**config.mk**
```make
export PLATFORM = ihp-sg13g2
export DESIGN_NAME = display_scan_ctrl
export DESIGN_NICKNAME = d
export VERILOG_FILES = /design/src/rtl/display_scan_ctrl.sv
export SDC_FILE = /design/constraint.sdc
export NUM_CORES = 1
export LEC_CHECK = 0
export ABC_AREA = 1
export BUFFER_PORTS_ARGS = -buffer_cell sg13g2_buf_2
export CAP_MARGIN = 20
export CORE_MARGIN = 20
export CORE_UTILIZATION = 58
export DETAILED_ROUTE_END_ITERATION = 10
export PLACE_DENSITY = 0.89
export SLEW_MARGIN = 15
export SYNTH_ARGS = -nofsm -noshare
export SYNTH_HDL_FRONTEND = slang
export SYNTH_SLANG_ARGS = --single-unit
```
**constraint.sdc**
```tcl
create_clock -name Clk -period 1.4 [get_ports Clk]
set_clock_uncertainty 0.05 [all_clocks]
set_input_delay 0.07 -clock Clk [delete_from_list [all_inputs] [get_ports Clk]]
set_output_delay 0.07 -clock Clk [all_outputs]
set_load 0.01 [all_outputs]
```
**src/rtl/display_scan_ctrl.sv**
```systemverilog
// display_scan_ctrl
// Scan scheduler for a 4-digit multiplexed 7-segment display.
// Each digit slot is DIV cycles long: BLANK dead-time cycles with every digit
// off, followed by DIV-BLANK cycles with the selected digit on. Four slots
// make one frame. Display data updates are handed over at frame boundaries
// through a request/acknowledge handshake. While Alarm is high the whole
// display blinks, with a half-period of BLINK_FRAMES frames.
//
// Ports:
//   Clk            system clock, rising edge
//   Rst_n          asynchronous active-low reset
//   En             scan enable (0 = display dark, scheduler idle)
//   Alarm          level, 1 = blink the entire display
//   Upd_req        update request, held by the producer until Upd_ack
//   Upd_ack        one-cycle acknowledge pulse
//   Latch          one-cycle snapshot-load pulse (coincides with Upd_ack)
//   Frame_tick     one-cycle pulse in the first cycle of each frame
//   Sel[1:0]       digit select for the segment multiplexer
//   Blank          1 = force all segments off
//   SEG_D1..SEG_D4 digit enables, active-low
//
// All outputs come straight from flip-flops; the next values are derived
// from the next-state values so that each output describes the cycle it is
// registered into.

module display_scan_ctrl #(
    parameter int DIV          = 12500,
    parameter int BLANK        = 500,
    parameter int BLINK_FRAMES = 250
) (
    input  logic       Clk,
    input  logic       Rst_n,
    input  logic       En,
    input  logic       Alarm,
    input  logic       Upd_req,
    output logic       Upd_ack,
    output logic       Latch,
    output logic       Frame_tick,
    output logic [1:0] Sel,
    output logic       Blank,
    output logic       SEG_D1,
    output logic       SEG_D2,
    output logic       SEG_D3,
    output logic       SEG_D4
);

    typedef enum logic [1:0] {
        ST_IDLE   = 2'd0,
        ST_SBLANK = 2'd1,
        ST_SON    = 2'd2
    } state_t;

    localparam logic [15:0] DIV_LAST   = 16'(DIV - 1);
    localparam logic [15:0] BLANK_LAST = 16'(BLANK - 1);
    localparam logic [9:0]  BLINK_LAST = 10'(BLINK_FRAMES - 1);

    // Active-low enable pattern {D4,D3,D2,D1} for a select code.
    function automatic logic [3:0] digit_enables_n(input logic [1:0] sel);
        logic [3:0] pat;
        case (sel)
            2'd0:    pat = 4'b1110;
            2'd1:    pat = 4'b1101;
            2'd2:    pat = 4'b1011;
            2'd3:    pat = 4'b0111;
            default: pat = 4'b1111;
        endcase
        return pat;
    endfunction

    // Scheduler state
    state_t      state_r;
    logic [15:0] cnt_r;
    logic [1:0]  sel_r;
    logic [9:0]  blink_cnt_r;
    logic        phase_r;

    // Registered outputs
    logic        upd_ack_r;
    logic        latch_r;
    logic        frame_tick_r;
    logic        blank_r;
    logic [3:0]  seg_n_r;

    // Next-state values
    state_t      state_s;
    logic [15:0] cnt_s;
    logic [1:0]  sel_s;
    logic [9:0]  blink_cnt_s;
    logic        phase_s;
    logic        frame_bnd_s;

    // Next output values
    logic        digit_on_s;
    logic        upd_ack_s;
    logic        latch_s;
    logic        frame_tick_s;
    logic        blank_s;
    logic [3:0]  seg_n_s;

    // State register: scheduler state, slot counter, select and blink state.
    always_ff @(posedge Clk or negedge Rst_n) begin
        if (!Rst_n) begin
            state_r     <= ST_IDLE;
            cnt_r       <= 16'd0;
            sel_r       <= 2'd0;
            blink_cnt_r <= 10'd0;
            phase_r     <= 1'b0;
        end else begin
            state_r     <= state_s;
            cnt_r       <= cnt_s;
            sel_r       <= sel_s;
            blink_cnt_r <= blink_cnt_s;
            phase_r     <= phase_s;
        end
    end

    // Next-state logic: slot timing, digit stepping, frame boundary and blink.
    always_comb begin
        state_s     = state_r;
        cnt_s       = cnt_r;
        sel_s       = sel_r;
        frame_bnd_s = 1'b0;

        if (!En) begin
            // Disabling always wins, even over a coincident frame boundary.
            state_s = ST_IDLE;
            cnt_s   = 16'd0;
            sel_s   = 2'd0;
        end else begin
            case (state_r)
                ST_IDLE: begin
                    state_s = ST_SBLANK;
                    cnt_s   = 16'd0;
                    sel_s   = 2'd0;
                end
                ST_SBLANK: begin
                    cnt_s = cnt_r + 16'd1;
                    if (cnt_r == BLANK_LAST) begin
                        state_s = ST_SON;
                    end else begin
                        state_s = ST_SBLANK;
                    end
                end
                ST_SON: begin
                    if (cnt_r == DIV_LAST) begin
                        state_s     = ST_SBLANK;
                        cnt_s       = 16'd0;
                        sel_s       = sel_r + 2'd1;
                        frame_bnd_s = (sel_r == 2'd3);
                    end else begin
                        state_s = ST_SON;
                        cnt_s   = cnt_r + 16'd1;
                    end
                end
                default: begin
                    // Unused encoding: fall back to a dark, idle display.
                    state_s = ST_IDLE;
                    cnt_s   = 16'd0;
                    sel_s   = 2'd0;
                end
            endcase
        end

        // Blink half-period counts frame boundaries seen while Alarm is held.
        // Leaving the scan also restarts the blink cycle from its visible half.
        if (!Alarm || !En) begin
            blink_cnt_s = 10'd0;
            phase_s     = 1'b0;
        end else if (frame_bnd_s) begin
            if (blink_cnt_r == BLINK_LAST) begin
                blink_cnt_s = 10'd0;
                phase_s     = ~phase_r;
            end else begin
                blink_cnt_s = blink_cnt_r + 10'd1;
                phase_s     = phase_r;
            end
        end else begin
            blink_cnt_s = blink_cnt_r;
            phase_s     = phase_r;
        end
    end

    // Output decode: next output values from the next state and inputs.
    always_comb begin
        digit_on_s = (state_s == ST_SON) && !phase_s;

        if (digit_on_s) begin
            seg_n_s = digit_enables_n(sel_s);
        end else begin
            seg_n_s = 4'b1111;
        end
        blank_s = ~digit_on_s;

        frame_tick_s = frame_bnd_s;

        // Gating on the previous ack keeps the pulse one cycle wide; a request
        // still high one cycle later is then served as a fresh request.
        upd_ack_s = Upd_req && !upd_ack_r && (frame_bnd_s || (state_r == ST_IDLE));
        latch_s   = upd_ack_s;
    end

    // Output register: every port is driven from a flip-flop.
    always_ff @(posedge Clk or negedge Rst_n) begin
        if (!Rst_n) begin
            upd_ack_r    <= 1'b0;
            latch_r      <= 1'b0;
            frame_tick_r <= 1'b0;
            blank_r      <= 1'b1;
            seg_n_r      <= 4'b1111;
        end else begin
            upd_ack_r    <= upd_ack_s;
            latch_r      <= latch_s;
            frame_tick_r <= frame_tick_s;
            blank_r      <= blank_s;
            seg_n_r      <= seg_n_s;
        end
    end

    assign Upd_ack    = upd_ack_r;
    assign Latch      = latch_r;
    assign Frame_tick = frame_tick_r;
    assign Sel        = sel_r;
    assign Blank      = blank_r;
    assign SEG_D1     = seg_n_r[0];
    assign SEG_D2     = seg_n_r[1];
    assign SEG_D3     = seg_n_r[2];
    assign SEG_D4     = seg_n_r[3];

endmodule
```
**Word level (Yosys, flattened, before mapping)**

Index checks and enable logic that the tools add are counted.

- Register bits after elaboration: 38
- Word-level logic and storage cells: 57
- Output and inout port bits: 10
- Bits of input ports: 5

- Bitwise gates (word level): 2
- Mux-type cells: 21
- Add/sub/neg operators: 3
- Reductions and logical operators: 12
- Equality and inequality tests: 10

Operators by type and width:

| cell | number |
|---|---|
| 2-to-1 mux 16 bit | 2 |
| case mux 16 bit (2 select lines) | 1 |
| 2-to-1 mux 10 bit | 3 |
| adder 16 x 1 -> 16 bit, second input constant | 1 |
| equality test 16 x 14 -> 1 bit, second input constant | 1 |
| equality test 16 x 9 -> 1 bit, second input constant | 1 |
| case mux 4 bit (4 select lines) | 1 |
| adder 10 x 1 -> 10 bit, second input constant | 1 |
| equality test 10 x 8 -> 1 bit, second input constant | 1 |
| equality test 2 bit, second input constant | 5 |
| 2-to-1 mux 2 bit | 5 |
| 2-to-1 mux 1 bit | 6 |
| case mux 2 bit (3 select lines) | 1 |
| equality test 2 x 1 -> 1 bit, second input constant | 2 |
| zero test 1 bit | 4 |
| zero test 2 bit | 2 |
| 2-to-1 mux 4 bit | 1 |
| case mux 2 bit (2 select lines) | 1 |
| logical AND 1 bit | 3 |
| adder 2 x 1 -> 2 bit, second input constant | 1 |
| logical OR 1 bit | 2 |
| NOT 1 bit | 2 |
| nonzero test 2 bit | 1 |

**Logic depth before layout (Yosys ltp)**

Gate-level depths: netlist of the first run.

- Depth after elaboration: 9
- Depth in mapped cells: 12
- Mapped depth without buffers: 12

**Worst setup path after synthesis of the first run**

No wires, ideal clock.

- Path type: register -> register
- Start: reg cnt_r[0]
- End: reg cnt_r[15]
- Library setup time: 0.120 ns
- Slack: 0.106 ns
- Period minus slack after synthesis: 1.294 ns
- Data required time: 1.230 ns
- Buffers on the path: 0
- Data arrival time: 1.124 ns
- Stages on the path, launching flop included: 10
- Cells stage by stage: dfrbpq_1 -> nand2_2 -> nor3_2 -> nand3_1 -> nor3_2 -> nand3_1 -> nor3_2 -> nand2_2 -> nand2b_1 -> nor2b_1

- Cells in the longest elaborated chain, start to end: 4
- Elaborated cells between the ends (all ways): 5
- Classes of those cells: 1 x add/sub; 1 x eq/ne; 3 x mux

RTL lines:

| item | RTL line | RTL |
|---|---|---|
| start: declaration | 72 | `logic [15:0] cnt_r;` |
| start signal: assignment | 110 | `cnt_r <= cnt_s;` |
| adder 16 x 1 -> 16 bit / equality test 16 x 14 -> 1 bit (equally long branches) | 137, 152, 145 |  |
| 2-to-1 mux 16 bit | 145 | `if (cnt_r == DIV_LAST) begin` |
| case mux 16 bit (2 select lines) (*) | 130 | `case (state_r)` |
| 2-to-1 mux 16 bit (*) | 124 | `if (!En) begin` |
| net cnt_s[15] | 86 | `logic [15:0] cnt_s;` |

Mark *: on every way through the listed nets, which the timed path passes. The rest lies on a longest branch.
A chain may end at the register's enable or synchronous reset.

**Final worst setup path of the first run**

- Start: reg cnt_r[9]
- End: reg blink_cnt_r[1]

- Cells in the longest elaborated chain, start to end: 5

RTL lines:

| item | RTL line | RTL |
|---|---|---|
| equality test 16 x 14 -> 1 bit | 145 |  |
| 2-to-1 mux 1 bit | 145 |  |
| 2-to-1 mux 1 bit | 130 |  |
| 2-to-1 mux 1 bit | 124 |  |
| net frame_bnd_s | 90 | `logic frame_bnd_s;` |
| nonzero test 2 bit (no source line) | n/a |  |
| end signal: assignment | 112 | `blink_cnt_r <= blink_cnt_s;` |
| end: declaration | 74 | `logic [9:0] blink_cnt_r;` |

The timed path passes the listed nets, and every way through them passes these cells.

==> metrics.csv, run 1 <==
metric,value,unit
Die Y-Extent,115,um
type of destination of the critical path,flip-flop,
Reg area,1870,um^2
fraction of final layout cells sized beyond drive strength 1,0.204,
maximum fanout along the worst path,7,
placed wire-length estimate after detailed placement,3.94,mm
CTS H-tree depth,3,
first-pass GRT wire length,8.94,mm
biggest area consumer among synthesized cells,dfrbpq_1,
violations in the final reports,negative setup slack,
core area,5380,um^2
drt wl/cell,27.5,um
num rows,19,
synthesized netlist net count,221,
critical path class,flip-flop to flip-flop,
final global-route overflow total,0,
Synth Instances,216,
logic depth of the worst register-to-register path,9,
startpoint type of the worst setup path,flip-flop,
first-pass iteration count of the detailed router,4,
"Period Utilization, post-route",1.15,
synthesized area per cell,15.3,um^2
final critical path time including I/O delays and setup,1.61,ns
PnR worst setup slack,-0.213,ns
"Hold Vio Cnt, Final",0,
count of vias placed by the detailed router,2020,
Layout Area Growth over Synthesis,23.7,%
cell at the root of the clock tree,buf_4,
total die area,13300,um^2
post-synth design cell area,3310,um^2
latest clock arrival within the worst-skew pair,0.22,ns
number of design rule violations left after detail routing,0,
Top Ports,15,
maximum operating frequency,620,MHz
register clock-pin slew on the reported worst setup and hold paths,0.04,ns
Placer Congestion,0.505,
TritonCTS clock tree,done,
Hold/Removal Path Class,input pin to async pin,
setup TNS,-2.74,ns
unrepaired setup endpoints after global routing,yes,
Worst Tran Pin Value,0.403,ns
max_cap viols,0,
reg-to-reg critical path startpoint,cnt_r[9],
FF-to-FF setup slack,-0.21,ns
Diodes inserted,0,
via density per instance,6.76,
initial core utilization,0.615,
Peak supply drop,3330,uV
Post-DRT Antenna Nets,0,
number of unique standard cell types used by synthesis,20,
total track usage,0.0603,
vias in the first global route,1520,
initial antenna violation count,0,
Arrival @ worst endpoint,1.67,ns
tap cell count,0,
Final Setup Violations,20,
"flops & latches, synth",38,
number of warnings issued by yosys,1,
CTS sink cnt,38,
result of the run,"finished, violations left",
Tot Pwr,0.00204,W
die width,115,um
fraction of post-synthesis cell area in the top cell type by area,0.563,
leakage power of the design,115,nW
biggest area contributors in the synthesized netlist,"dfrbpq_1 56%, nor2_1 7.0%, inv_1 6.1%, nand2_1 5.5%, nor3_1 4.4%",
sequential share of the synthesized area,0.563,
area of the multi-input gates,1260,um^2
total clock buffers created by CTS,9,
power per cell area,500,nW/um^2
required time of the critical path,1.45,ns
relative slew slack,0.839,
Filler cells,173,
Port Buffer Count,14,
maximum clock insertion buffer count,2,
count of nets after finishing,304,
Detailed Route Iter0 Violations,223,
number of pins exceeding their max-slew limit in the final report,0,
Routed Wire Length,8.22,mm
RR Endpoint,blink_cnt_r[1],
largest net degree at the start of global routing,9,
max-fanout violation count,0,
-- worst max path at each step --
stage | from | endpoint | slack (ns)
2_1_floorplan | cnt_r[0] | cnt_r[15] | 0.11
3_3_place_gp | cnt_r[0] | cnt_r[15] | 0.08
3_5_place_dp | cnt_r[0] | seg_n_r[3] | 0.05
4_1_cts | cnt_r[0] | seg_n_r[3] | 0.0001
5_1_grt | cnt_r[9] | blink_cnt_r[4] | -0.31
6_report | cnt_r[9] | blink_cnt_r[1] | -0.21
-- per-stage QoR --
step                      std cells  hold slack, ns  cell area [um^2]  setup WS, ns  utilization
after floorplan                 216           0.107              3310         0.106            -
after global routing            299          0.0124              4090        -0.314        0.760
after CTS                       256         0.00231              3690      0.000115        0.687
after detailed placement        244           0.193              3530        0.0466        0.657
final                           299          0.0346              4090        -0.213        0.760
after global placement          244           0.175              3530        0.0841        0.657
-- power breakdown --
| group | internal [W] | total (W) | switching [W] |
|---|---|---|---|
| combinational | 0.0000220 | 0.0000726 | 0.0000506 |
| clock | 0.000240 | 0.000491 | 0.000251 |
| sequential | 0.00148 | 0.00148 | 0.00000468 |
| total | 0.00174 | 0.00204 | 0.000306 |
-- registers in the layout, summed over array words and instances (netlist names) --
register and flops:
Blank 1, Frame_tick 1, Latch 1, Sel 2
blink_cnt_r 10, cnt_r 16, phase_r 1, seg_n_r 4
state_r 2
-- cells in the mapped netlist --
cell type	number
nor3_1	16
a22oi_1	1
nand4_1	4
a21oi_1	12
nand3_1	12
xnor2_1	1
buf_1	2
nor2b_1	6
inv_4	2
nand2b_1	4
inv_1	37
nand2_1	25
o21ai_1	10
a221oi_1	1
nor2_2	4
dfrbpq_1	38
nor2_1	32
nand2_2	4
and3_1	1
nor3_2	4
-- final cells by class --
type / count / share of cell area
timing repair buffer: 74 / 0.144
inverter: 39 / 0.0550
multi-input combinational: 137 / 0.308
sequential: 38 / 0.459
clock inverter: 2 / 0.00266
clock buffer: 9 / 0.0320
-- cell usage in the layout (no fill, tap or decap), drive strengths merged, types with 4 or more instances in the layout --
cell / netlist / layout
buf: 2 / 81
nand3: 12 / 12
dfrbpq: 38 / 38
nor2b: 6 / 6
o21ai: 10 / 10
nor2: 36 / 36
a21oi: 12 / 12
nand4: 4 / 4
nand2: 29 / 29
nor3: 20 / 20
nand2b: 4 / 4
inv: 39 / 41
-- per-layer routing --
metal   GRT usage  up-vias  wire length (um)
Metal5          0        -                 6
Metal4    0.00106        4              1310
Metal3     0.0885      177              3200
Metal2      0.161      958              3700
Metal1          -      881                 -
-- cells by family (layout without fill, tap and decap cells) --
logic type,after synthesis,count (layout),share of synthesized area
AOI/OAI and AO/OA,24,24,0.0680
xor gates and xnor gates,1,1,0.00439
buffers and inverters,41,124,0.0719
and+or+nand+nor,112,112,0.293
DFF,38,38,0.563
-- what timing repair did --
action,4_1_cts,5_1_grt
setup endpoints to repair,0,19
gates resized for setup,0,22
setup buffers,0,42
hold buffers,1,1
hold endpoints to repair,1,1
-- critical path: stages, from the launching register on --
cell and delay (ns):
dfrbpq_1 0.22, nor2_1 0.12, nand2_1 0.10, nor2_2 0.09
nand3_1 0.16, nor3_2 0.25, buf_2 0.16, nor2_2 0.07
o21ai_1 0.13, and3_1 0.15
Power figures use the tool's default switching activity.
==> run 2, diff against run 1 <==
Settings changed: SETUP_SLACK_MARGIN from default to 0.05.
Clock period 1.4 ns to 1.7 ns, I/O delays scaled along.
==> run 2 against run 1 <==
Effect of this change:
- the flow now finishes without violations
- maximum frequency is 5.0% higher
- sequential share of layout area is 4.9 points higher
- design area is 10% lower
- sequential cell count stayed put
- via count is 25% lower
- critical endpoint is now cnt_r[15]
==> metrics.csv, run 2 (synthesis gave the netlist of run 1 again) <==
metric,value,unit,change
result of the run,finished clean,,
Die Y-Extent,115,um,unchanged
max_cap viols,0,,unchanged
maximum operating frequency,651,MHz,+5.0%
drt wl/cell,20.5,um,-26%
first-pass iteration count of the detailed router,4,,unchanged
CTS sink cnt,38,,unchanged
Placer Congestion,0.508,,+0.55%
required time of the critical path,1.75,ns,+0.30 ns
TritonCTS clock tree,done,,
max-fanout violation count,0,,unchanged
share of total power in the clock network,0.234,,-0.006
cell at the root of the clock tree,buf_4,,
Layout Area Growth over Synthesis,10.9,%,
RR Endpoint,cnt_r[15],,
switching power,0.000227,W,-26%
min-delay src,Alarm,,
register clock-pin slew on the reported worst setup and hold paths,0.04,ns,about the same
total track usage,0.0559,,-0.00438
num rows,19,,unchanged
post-cts gate resize count,0,,unchanged
PnR worst setup slack,0.164,ns,+0.376 ns
type of destination of the critical path,flip-flop,,
vias in the first global route,1504,,-1.1%
Post-DRT Antenna Nets,0,,unchanged
Post-Place Worst Slack,0.169,ns,+0.122 ns
Port Buffer Count,14,,unchanged
number of design rule violations left after detail routing,0,,unchanged
internal power summed over all cells,0.00143,W,-18%
largest net degree at the start of global routing,9,,unchanged
Worst Tran Pin Value,0.276,ns,-0.127 ns
final critical path time including I/O delays and setup,1.54,ns,-0.0765 ns
Tot Pwr,0.00165,W,-19%
leakage power of the design,125,nW,+8.8%
register share of total power,0.737,,+0.013
setup TNS,0,ns,+2.74 ns
Hold/Removal Path Class,input pin to flip-flop,,
Peak supply drop,4950,uV,+49%
highest-count cells in the layout ignoring fill and taps,"39 x inv_1, 38 x dfrbpq_1, 32 x nor2_1",,
logic depth of the worst register-to-register path,9,,unchanged
"Period Utilization, post-route",0.904,,-0.248
count of vias placed by the detailed router,1514,,-25%
first-pass GRT wire length,8.44,mm,-5.6%
initial core utilization,0.615,,unchanged
maximum fanout along the worst path,4,,-3
beginning of the critical path,cnt_r[0],,
number of pins exceeding their max-slew limit in the final report,0,,unchanged
Comb power frac,0.028,,-0.008
Top Ports,15,,unchanged
maximum clock insertion buffer count,2,,unchanged
FF-to-FF setup slack,0.16,ns,+0.38 ns
most common library cell in the layout ignoring fill and taps,inv_1,,
Final Setup Violations,0,,-100%
"Hold Vio Cnt, Final",0,,unchanged
power per cell area,451,nW/um^2,-9.8%
final global-route overflow total,0,,unchanged
Diodes inserted,0,,unchanged
initial antenna violation count,0,,unchanged
startpoint type of the worst setup path,flip-flop,,
core area,5380,um^2,unchanged
latest clock arrival within the worst-skew pair,0.22,ns,about the same
relative slew slack,0.890,,+0.0508
unrepaired setup endpoints after global routing,no,,
Min-Delay Endpoint,blink_cnt_r[0],,
total die area,13300,um^2,unchanged
Routed Wire Length,5.16,mm,-37%
via density per instance,6.01,,-11%
CTS H-tree depth,3,,unchanged
Arrival @ worst endpoint,1.58,ns,-0.09 ns
total clock buffers created by CTS,9,,unchanged
Detailed Route Iter0 Violations,65,,-71%
Largest regs,"cnt_r (16), blink_cnt_r (10), seg_n_r (4)",,
placed wire-length estimate after detailed placement,3.74,mm,-5.2%
Filler cells,250,,+45%
reg-to-reg critical path startpoint,cnt_r[0],,
Net Sw Frac,0.137,,-0.0126
count of nets after finishing,257,,-15%
register name with the most flops,cnt_r,,
die width,115,um,unchanged
fraction of final layout cells sized beyond drive strength 1,0.151,,-0.0532
critical path class,flip-flop to flip-flop,,
number of flip-flops in the largest register,16,,unchanged
tap cell count,0,,unchanged
hold path depth,3,,
==> run 2: worst max-delay path by stage <==
| stage | endpoint | slack [ns] | cells after the start |
|---|---|---|---|
| 5_1_grt | cnt_r[13] | 0.03 | 9 |
| 3_5_place_dp | cnt_r[15] | 0.17 | 9 |
| 3_3_place_gp | cnt_r[15] | 0.23 | 9 |
| 2_1_floorplan | cnt_r[15] | 0.41 | 9 |
| 4_1_cts | cnt_r[15] | 0.13 | 9 |
| 6_report | cnt_r[15] | 0.16 | 9 |
==> run 2: timing repair <==
action / 4_1_cts / 5_1_grt
setup buffers: 0 / 3
hold endpoints to repair: 1 / 0
hold buffers: 1 / 0
setup endpoints to repair: 0 / 3
==> run 2: power by group through the flow <==
stage / sequential, W / clock, W / combinational, W
floorplan: 0.00123 / 0 / 0.0000195
global placement: 0.00123 / 0 / 0.0000443
detailed placement: 0.00123 / 0 / 0.0000447
CTS: 0.00122 / 0.000399 / 0.0000469
global route: 0.00122 / 0.000429 / 0.0000525
finish: 0.00122 / 0.000387 / 0.0000469
==> run 2: critical path, stage by stage (launching register included) <==
cell,delay [ns]
dfrbpq_1,0.20
nand2_2,0.10
nor3_2,0.16
nand3_1,0.17
nor3_2,0.15
nand3_1,0.18
nor3_2,0.18
nand2_2,0.08
nand2b_1,0.05
nor2b_1,0.09
==> run 2: metrics by stage <==
| step | area, um^2 | util | std cells | hold WS [ns] |
|---|---|---|---|---|
| global placement | 3490 | 0.648 | 237 | 0.203 |
| floorplan | 3310 | - | 216 | 0.122 |
| detailed placement | 3490 | 0.648 | 237 | 0.200 |
| finish | 3670 | 0.682 | 252 | 0.0317 |
| CTS | 3640 | 0.677 | 249 | 0.0226 |
| global route | 3670 | 0.682 | 252 | 0.0261 |
==> run 2: layout make-up <==
type,count,area (um^2),share of cell area
Clock buffer,9,131,0.0356
Clock inverter,2,10.9,0.00297
Inverter,39,223,0.0609
Multi-Input combinational cell,137,1210,0.329
Sequential cell,38,1860,0.508
Timing Repair Buffer,27,232,0.0634
==> run 2: routing by layer <==
layer	wire, um	vias to the layer above	GRT usage
Metal1	-	790	-
Metal2	2750	688	0.149
Metal3	2210	36	0.0816
Metal4	196	0	0.00246
Metal5	0	-	0
==> run 3, diff against run 2 <==
Settings changed: CORE_MARGIN 20 to default.
==> run 3 against run 2 <==
Effect of this change:
- maximum frequency is 1.6% lower
- critical path depth stayed put
- non-clock buffer count is 5 higher
- clock power is 2% higher
- hold slack worse by 0.014 ns
- core utilization is 0.74 points higher
- largest power group unchanged
==> metrics.csv, run 3 (synthesis gave the netlist of run 1 again) <==
metric,value,unit,change
result of the run,finished clean,,
Peak supply drop,3970,uV,-20%
register share of total power,0.735,,-0.002
largest net degree at the start of global routing,9,,unchanged
final global-route overflow total,0,,unchanged
switching power,0.000232,W,+2.3%
relative slew slack,0.903,,+0.0129
highest layer used for signal routing,Metal4,,
share of total power in the clock network,0.237,,+0.003
startpoint type of the worst setup path,flip-flop,,
Metal2 layer wirelength in the final routing,2.80,mm,+2.0%
core area,5380,um^2,unchanged
via density per instance,5.81,,-3.4%
maximum clock insertion buffer count,2,,unchanged
Post-DRT Antenna Nets,0,,unchanged
max_cap viols,0,,unchanged
Filler cells,239,,-4.4%
Die Y-Extent,110,um,-4.3%
placed wire-length estimate after detailed placement,3.66,mm,-2.1%
num rows,19,,unchanged
leakage power of the design,125,nW,-0.49%
highest-count cells in the layout ignoring fill and taps,"39 x inv_1, 38 x dfrbpq_1, 32 x nor2_1",,
register clock-pin slew on the reported worst setup and hold paths,0.04,ns,about the same
count of vias placed by the detailed router,1492,,-1.5%
routed length on Metal4,161,um,-18%
die width,110,um,-4.3%
maximum operating frequency,641,MHz,-1.6%
vias in the first global route,1426,,-5.2%
Detailed Route Iter0 Violations,86,,+32%
Worst Tran Pin Value,0.243,ns,-0.0323 ns
most common library cell in the layout ignoring fill and taps,inv_1,,
Top Ports,15,,unchanged
Worst Path Buf+Inv,0,,unchanged
number of pins exceeding their max-slew limit in the final report,0,,unchanged
Hold/Removal Path Class,input pin to flip-flop,,
latest clock arrival within the worst-skew pair,0.22,ns,about the same
total track usage,0.0626,,+0.00671
tap cell count,0,,unchanged
drt wl/cell,19.5,um,-4.9%
"Period Utilization, post-route",0.918,,+0.0144
final critical path time including I/O delays and setup,1.56,ns,+0.0245 ns
Net Sw Frac,0.140,,+0.00259
count of nets after finishing,262,,+1.9%
fraction of final layout cells sized beyond drive strength 1,0.148,,-0.00293
family with the most delay on the worst path,simple AND/OR/NAND/NOR gates,,
cell with the largest stage delay on the worst path,dfrbpq_1,,
cell type with the highest occurrence count on the critical path,nor3_2,,
cell at the root of the clock tree,buf_4,,
power per cell area,448,nW/um^2,-0.71%
required time of the critical path,1.75,ns,about the same
"Hold Vio Cnt, Final",0,,unchanged
Port Buffer Count,14,,unchanged
first-pass iteration count of the detailed router,4,,unchanged
post-route core utilization,0.689,,+0.00742
number of design rule violations left after detail routing,0,,unchanged
Layout Area Growth over Synthesis,12.1,%,
number of flip-flops in the largest register,16,,unchanged
total die area,12200,um^2,-8.5%
critical path class,flip-flop to flip-flop,,
Metal3 WL post-DR,2.04,mm,-7.9%
CTS sink cnt,38,,unchanged
Diodes inserted,0,,unchanged
Tot Pwr,0.00166,W,+0.37%
CP peak stage delay,0.21,ns,about the same
register name with the most flops,cnt_r,,
CTS H-tree depth,3,,unchanged
list of cells traversed by the critical path,nand2_2 > nor3_2 > nand3_1 > nor3_2 > nand3_1 > nor3_2 > nand2_2 > nand2b_1 > nor2b_1,,
unrepaired setup endpoints after global routing,yes,,
Final Setup Violations,0,,unchanged
type of destination of the critical path,flip-flop,,
internal power summed over all cells,0.00143,W,about the same
max-fanout violation count,0,,unchanged
Routed Wire Length,5.00,mm,-3.0%
initial antenna violation count,0,,unchanged
Placer Congestion,0.436,,-14%
maximum fanout along the worst path,4,,unchanged
Comb power frac,0.029,,about the same
initial core utilization,0.615,,unchanged
total clock buffers created by CTS,9,,unchanged
first-pass GRT wire length,8.30,mm,-1.6%
Arrival @ worst endpoint,1.61,ns,+0.03 ns
Largest regs,"cnt_r (16), blink_cnt_r (10), seg_n_r (4)",,
TritonCTS clock tree,done,,
[run 3: changes by cell type in the layout (fill, tap and decap cells not counted), sizes merged]
cell  change
buf       +5
[run 3: through the flow]
stage	hold slack [ns]	TNS [ns]	setup slack [ns]	area, um^2	cells
3_5_place_dp	0.198	0	0.114	3500	239
3_3_place_gp	0.194	0	0.218	3500	239
4_1_cts	0.0103	0	0.0996	3660	251
6_report	0.0181	0	0.139	3710	257
5_1_grt	0.0000566	-0.00217	-0.00217	3710	257
2_1_floorplan	0.122	0	0.406	3310	216
[run 3: power groups by stage]
| stage | Sequential, W | Combinational [W] | Clock [W] |
|---|---|---|---|
| 3_5_place_dp | 0.00123 | 0.0000454 | 0 |
| 3_3_place_gp | 0.00123 | 0.0000446 | 0 |
| 2_1_floorplan | 0.00123 | 0.0000195 | 0 |
| 4_1_cts | 0.00122 | 0.0000476 | 0.000402 |
| 6_report | 0.00122 | 0.0000476 | 0.000393 |
| 5_1_grt | 0.00122 | 0.0000541 | 0.000436 |
[run 3: worst reg2reg max path, stage delays in order (launching register included)]
cell and delay, ns:
dfrbpq_1 0.21, nand2_2 0.11, nor3_2 0.17, nand3_1 0.17, nor3_2 0.15, nand3_1 0.19
nor3_2 0.18, nand2_2 0.08, nand2b_1 0.05, nor2b_1 0.09
[run 3: cell type report]
cell class	instances	area (um^2)	share of cell area
clock buffer	9	131	0.0353
clock inverter	2	10.9	0.00294
inverter	39	223	0.0602
multi-input combinational	137	1210	0.327
sequential	38	1860	0.502
timing repair buffer	32	267	0.0720
[run 3: path summary, 6_finish.rpt]
kind / from / endpoint / slack (ns) / depth (start not counted)
worst max-delay path: cnt_r[0] / cnt_r[15] / 0.14 / 9
worst min-delay path: Alarm / blink_cnt_r[0] / 0.02 / 3
worst max register to register: cnt_r[0] / cnt_r[15] / 0.14 / 9
worst min register to register: Latch / Latch / 0.23 / 1
max in group asynchronous: Rst_n / Blank / 1.05 / 3
min in group asynchronous: Rst_n / cnt_r[14] / 0.05 / 1
[run 3: what timing repair did]
action / CTS / global route
resized for setup: 0 / 1
endpoints found under the hold margin: 1 / 0
hold buffers: 1 / 0
setup endpoints to repair: 0 / 6
setup buffers: 0 / 6
[run 3: per-layer routing]
layer	global-route usage	vias to the layer above
Metal1	-	805
Metal2	0.173	646
Metal3	0.0884	41
Metal4	0	0
Metal5	0	-
